## src/rtl/add_image_axis_block_gen.sv

```systemverilog
// add_image_axis_block_gen
// Watches the TVALID/TREADY pair of each monitored AXI-Stream channel and
// raises a per-channel block bit once the channel has been stalled for
// STALL_THRESH consecutive cycles. The first channel to block is captured
// sticky for debug readback until clear or reset.
// Optional build macro: ADD_IMAGE_AXIS_BLOCK_STATS_EN adds a saturating
// 32-bit count of cycles with any block asserted (otherwise block_cycles=0).
module add_image_axis_block_gen #(
    parameter int                NUM_CH       = 5,
    parameter int                STALL_THRESH = 16,
    parameter logic [NUM_CH-1:0] DIR_MASK     = 5'b00011
) (
    input  logic              clock,
    input  logic              reset,
    input  logic              enable,
    input  logic              clear,
    input  logic [NUM_CH-1:0] ch_tvalid,
    input  logic [NUM_CH-1:0] ch_tready,
    output logic [NUM_CH-1:0] axis_block_sigs,
    output logic              any_block,
    output logic              first_valid,
    output logic [4:0]        first_idx,
    output logic [31:0]       block_cycles
);

    localparam int            CW     = $clog2(STALL_THRESH + 1);
    localparam logic [CW-1:0] THRESH = CW'(STALL_THRESH);

    logic [NUM_CH-1:0] stall;
    logic [NUM_CH-1:0] blk_now;
    logic [NUM_CH-1:0] blk_next;
    logic [NUM_CH-1:0] rise;
    logic [4:0]        rise_idx;
    logic              first_valid_reg;
    logic [4:0]        first_idx_reg;

    generate
        for (genvar gi = 0; gi < NUM_CH; gi++) begin : g_ch
            logic [CW-1:0] cnt_reg;
            logic [CW-1:0] cnt_next;

            // Readers stall when starved, writers stall when backpressured;
            // a transfer (valid & ready) is never a stall in either role.
            assign stall[gi] = DIR_MASK[gi] ? (ch_tready[gi] & ~ch_tvalid[gi])
                                            : (ch_tvalid[gi] & ~ch_tready[gi]);

            // Consecutive-stall count: cleared when disabled or on any non-stall cycle
            always_comb begin
                cnt_next = '0;
                if (enable && stall[gi]) begin
                    cnt_next = (cnt_reg == THRESH) ? cnt_reg : cnt_reg + 1'b1;
                end
            end

            // Counter register
            always_ff @(posedge clock) begin
                if (reset) begin
                    cnt_reg <= '0;
                end else begin
                    cnt_reg <= cnt_next;
                end
            end

            assign blk_now[gi]  = (cnt_reg == THRESH);
            assign blk_next[gi] = (cnt_next == THRESH);
        end
    endgenerate

    // Block bits that will rise on the coming edge
    assign rise = blk_next & ~blk_now;

    // Lowest-index rising channel wins when several block together
    always_comb begin
        rise_idx = 5'd0;
        for (int i = NUM_CH - 1; i >= 0; i--) begin
            if (rise[i]) begin
                rise_idx = 5'(i);
            end
        end
    end

    // Sticky first-block capture; clear beats a simultaneous rise
    always_ff @(posedge clock) begin
        if (reset || clear) begin
            first_valid_reg <= 1'b0;
            first_idx_reg   <= 5'd0;
        end else if (!first_valid_reg && (|rise)) begin
            first_valid_reg <= 1'b1;
            first_idx_reg   <= rise_idx;
        end
    end

    assign axis_block_sigs = blk_now;
    assign any_block       = |blk_now;
    assign first_valid     = first_valid_reg;
    assign first_idx       = first_idx_reg;

`ifdef ADD_IMAGE_AXIS_BLOCK_STATS_EN
    logic [31:0] block_cycles_reg;

    // Saturating count of edges seen with any block asserted
    always_ff @(posedge clock) begin
        if (reset || clear) begin
            block_cycles_reg <= 32'd0;
        end else if (any_block && !(&block_cycles_reg)) begin
            block_cycles_reg <= block_cycles_reg + 32'd1;
        end
    end

    assign block_cycles = block_cycles_reg;
`else
    assign block_cycles = 32'd0;
`endif

endmodule

```

## config.mk

```make
export PLATFORM = asap7
export DESIGN_NAME = add_image_axis_block_gen
export DESIGN_NICKNAME = d
export VERILOG_FILES = /design/src/rtl/add_image_axis_block_gen.sv
export SDC_FILE = /design/constraint.sdc
export NUM_CORES = 1
export LEC_CHECK = 0
export BUFFER_PORTS_ARGS = -buffer_cell BUFx2_ASAP7_75t_R
export CAP_MARGIN = 10
export CORE_MARGIN = 1.2
export CORE_UTILIZATION = 51
export CORNER = TC
export CTS_BUF_LIST = BUFx16f_ASAP7_75t_R
export CTS_CLUSTER_DIAMETER = 20
export DETAILED_ROUTE_END_ITERATION = 10
export PLACE_DENSITY = 0.81
export SYNTH_ARGS = -nofsm -noshare
export SYNTH_HDL_FRONTEND = slang
export SYNTH_SLANG_ARGS = --single-unit
```

## constraint.sdc

```tcl
# times in ps, capacitances in fF
create_clock -name clock -period 350 [get_ports clock]
set_input_delay 35 -clock clock [delete_from_list [all_inputs] [get_ports clock]]
set_output_delay 35 -clock clock [all_outputs]
set_load 5 [all_outputs]
```

After elaboration in Yosys (flattened, before gate mapping)

Cells that the tools add are included.

Word-level logic and storage cells: 59
Bits in registers: 31
Bits of input ports: 14

$add $sub $neg: 5
Equality and inequality tests: 10
Bitwise gates (word level): 12
Reductions and logical operators: 10
Mux-type cells: 15

Operator list:

| operator                                                       | number |
|---|---|
| 5-bit two-way mux                                              | 14 |
| 5-bit == test (second input constant)                          | 10 |
| 5-bit by 1-bit adder with 5-bit output (second input constant) | 5 |
| 5-bit OR reduction                                             | 2 |
| 1-bit logical AND                                              | 6 |
| 1-bit AND                                                      | 5 |
| 5-bit AND                                                      | 1 |
| 1-bit NOT                                                      | 5 |
| 5-bit NOT                                                      | 1 |
| 3-bit two-way mux                                              | 1 |
| 1-bit logical NOT                                              | 1 |
| 1-bit logical OR                                               | 1 |

Depth between registers and ports, before layout

Depth in word-level cells: 11
Gate-level depth with buffers: 5
Gate-level depth less buffers: 5

Worst setup path before layout

Ideal clock, no wire load.

Path type: reg-to-reg
Start point: register g_ch[1].cnt_reg[0]
End point: register first_idx_reg[0], in the netlist first_idx[0]
Setup time: 5.8 ps
Cell stages (with the launch flop): 6
Data required time: 344.2 ps
Path buffers: 0
Data arrival time: 260.4 ps
Slack: 83.7 ps
Path through: DFFHQNx1 -> OR4x1 -> OR5x1 -> AND5x1 -> OA211x2 -> AO21x1

Word-level cells in the longest chain between the ends: 7

RTL lines:

| item                                                                    | line   | source |
|---|---|---|
| start, declared                                                         | 39     | `logic [CW-1:0] cnt_reg;` |
| start signal, assigned                                                  | 60     | `cnt_reg <= cnt_next;` |
| 5-bit by 1-bit adder with 5-bit output or 5-bit == test (tied branches) | 51, 64 |  |
| 5-bit two-way mux                                                       | 51     | `cnt_next = (cnt_reg == THRESH) ? cnt_reg : cnt_reg + 1'b1;` |
| 5-bit two-way mux                                                       | 50     | `if (enable && stall[gi]) begin` |
| 5-bit == test                                                           | 65     | `assign blk_next[gi] = (cnt_next == THRESH);` |
| 5-bit AND (*)                                                           | 70     | `assign rise = blk_next & ~blk_now;` |
| 5-bit OR reduction or 5-bit two-way mux (tied branches)                 | 87, 76 |  |
| 1-bit logical AND or 5-bit two-way mux (tied branches)                  | 87, 76 |  |
| end signal, assigned                                                    | 89     | `first_idx_reg <= rise_idx;` |
| end, declared                                                           | 35     | `logic [4:0] first_idx_reg;` |

Every way passes the cells marked *; elsewhere a longest branch is shown, timed or not.
A chain may end at the register's enable or synchronous reset.

Worst setup path after layout

Same ends and word-level chain as after synthesis.

==> flow_metrics.py <==
metrics = {
    "drt": {
        "drc_errors": 0,
        "vias": 1422,
        "via_per_inst": 5.51,
        "drt-wirelength-per-cell_um": 1.41,
        "dr.pass1.iters": 4,
        "drt_iter0_markers": 26,
        "routed_wl_um": 363,
        "antenna_left": 0,
    },
    "floorplanning": {
        "die-area_um2": 79.4,
        "row_count": 23,
        "pin_count": 58,
        "start_util": 0.542,
        "dieWidth_um": 8.91,
        "core_um2": 39.9,
        "die_h_um": 8.91,
    },
    "clocking": {
        "cts_buffer_depth": 2,
        "clk_latency_ps": 39,
        "cts_tree": "built",
        "hold_buffers": 0,
        "cts.clk_slew.worst_paths_ps": 9,
        "cts.sinks": 29,
        "cts_resized": 0,
        "cts_setup_buffers": 0,
        "numCtsBuffers": 5,
        "h-tree-depth": 2,
        "cts_root_buf": "BUFx16f",
    },
    "pwr": {
        "power.total_mw": 0.262,
        "p_leak_nw": 23.1,
        "power.density_nw_per_um2": 10300,
        "irDropWorstVdd_uv": 3880,
    },
    "sta": {
        "period_needed_ps": 282,
        "setup_viol": 0,
        "max_freq_ghz": 3.55,
        "slew_headroom": 0.827,
        "final_hold_viol_count": 0,
        "rsz0062_at_grt": "no",
        "setup_tns_ps": 0,
        "drv_slew": 0,
        "skew_ps": 1.95,
        "tightest_slew_ps": 55.5,
        "timing.final.crit_share": 0.804,
    },
    "setup_path": {
        "cp-startpoint": "g_ch[1].cnt_reg[0]",
        "worstPathArrival_ps": 315,
        "r2r_start": "g_ch[1].cnt_reg[0]",
        "slowest_stage": "DFFHQNx1",
        "cp-end-kind": "flop",
        "critical_path_class": "flop to flop",
        "crit_path_cell_trace": "OR4x1 -> OR5x1 -> AND5x1 -> OA211x2 -> AO21x1",
        "crit_path_max_fanout": 6,
        "max_stage_delay_ps": 69,
        "required_ps": 384,
        "critPathLaunchType": "flop",
    },
    "run_status": {
        "status": "finished clean",
    },
    "placement": {
        "gp_congestion": 0.492,
        "port_buffers": 23,
        "hpwl_um": 303,
        "placed_area_um2": 23.6,
        "dpl.cell_count": 250,
    },
    "synthesis": {
        "synth_cell_type_count": 20,
        "yosys_warnings": 1,
        "synth_comb_area_leader": "simple AND/OR/NAND/NOR gates",
        "synth_compound_area_frac": 0.0701,
        "ys_seq_area_frac": 0.391,
        "avgSynthCellArea_um2": 0.119,
        "synth-seq-cells": 29,
        "netlist_area_um2": 21.6,
        "synthXorXnorAreaFrac": 0.0741,
        "synth_simple_gate_area_frac": 0.294,
        "syn_inst": 182,
        "synth_fa_ha_area_frac": 0,
    },
    "layout": {
        "largest_reg_flops": 25,
        "layout-drive-gt1-share": 0.255,
        "fin_area_um2": 25.4,
        "final_nets": 225,
        "n_antenna_cell": 0,
        "syn_to_final_growth_pct": 17.2,
        "stdcell_count": 258,
    },
    "job": {
        "drv_cap": 0,
    },
    "grt": {
        "grt_start_max_net_pins": 9,
        "grtUsageTotal": 0.0604,
        "grt_pass1_vias": 1420,
        "overflow": 0,
        "grt_pass1_wl_um": 599,
    },
    "min_path": {
        "hold_class": "primary input to flop",
        "hold_start": "clear",
    },
}
## path summary, 6_finish.rpt
kind | end | slack [ps] | cells after the start
setup / recovery | first_idx[0] | 68 | 5
setup reg to reg | first_idx[0] | 68 | 5
hold reg to reg | first_valid | 63 | 1
hold / removal | first_valid | 11 | 2
## cells in the mapped netlist
library cell	instances	area, um^2
AND2x2	11	0.962
AND3x1	24	2.10
AND4x1	1	0.102
AND5x1	6	0.700
AO21x1	1	0.0875
AOI211x1	1	0.175
BUFx2	34	2.48
DFFHQNx1	29	8.46
INVx1	27	1.18
NAND2x1	6	0.525
NOR2x1	3	0.262
OA211x2	3	0.350
OA21x2	2	0.204
OAI21x1	6	0.700
OR3x1	7	0.612
OR4x1	5	0.510
OR5x1	5	0.583
TIELOx1	1	0.0437
XNOR2x2	5	0.802
XOR2x2	5	0.802
## report_power, final
part	leakage, nW	switching, mW	internal (mW)
Sequential	6.35	0.000920	0.100
Clock	2.63	0.0412	0.0997
Combinational	14.1	0.0158	0.00368
## area by class of cell
| cell class | instances | area, um^2 |
|---|---|---|
| multi-input combinational | 91 | 9.48 |
| sequential | 29 | 8.46 |
| clock inverter | 3 | 0.131 |
| tie | 34 | 1.49 |
| fill | 239 | 14.6 |
| tap | 46 | 1.34 |
| inverter | 27 | 1.18 |
| timing repair buffer | 23 | 1.68 |
| clock buffer | 5 | 1.60 |
## layout by cell type, fill, tap and decap left out
master and n:
AND5x1 6, OR5x1 5, XOR2x2 5, OR3x1 7
NAND2x1 6, OA21x2 2, OAI21x1 6, AND2x2 11
OR4x1 5, TIELOx1 34, BUFx16f 5, INVx1 30
DFFHQNx1 29, AOI211x1 1, NOR2x1 3, BUFx2 23
OA211x2 3, AND3x1 24, AND4x1 1, AO21x1 1
XNOR2x2 5
## logic make-up (layout without fill, tap and decap cells)
logic type | count (synthesis) | after routing
and+or+nand+nor | 68 | 68
xor gates and xnor gates | 10 | 10
DFF | 29 | 29
other | 1 | 34
AOI/OAI and AO/OA | 13 | 13
buffers and inverters | 61 | 58
## per-stage QoR
stage / util / hold slack [ps] / setup slack, ps
floorplan: - / 30.7 / 83.7
global placement: 0.592 / 51.6 / 76.8
detailed placement: 0.592 / 52.1 / 72.9
CTS: 0.635 / 10.7 / 69.2
global route: 0.635 / 11.2 / 59.1
finish: 0.635 / 10.6 / 68.5
## critical path, delay by kind of cell (launching register included)
| family | cells | cell delay [ps] |
|---|---|---|
| simple gates | 3 | 149 |
| flops | 1 | 69 |
| compound gates | 2 | 57 |
## routing by layer
metal	track usage	vias up	wire length, um
M4	0.0302	37	39
M3	0.107	88	152
M2	0.121	697	135
M6	0	0	0
M1	-	600	-
M7	0	-	0
M5	0.0424	0	36
Power figures use the tool's default switching activity.
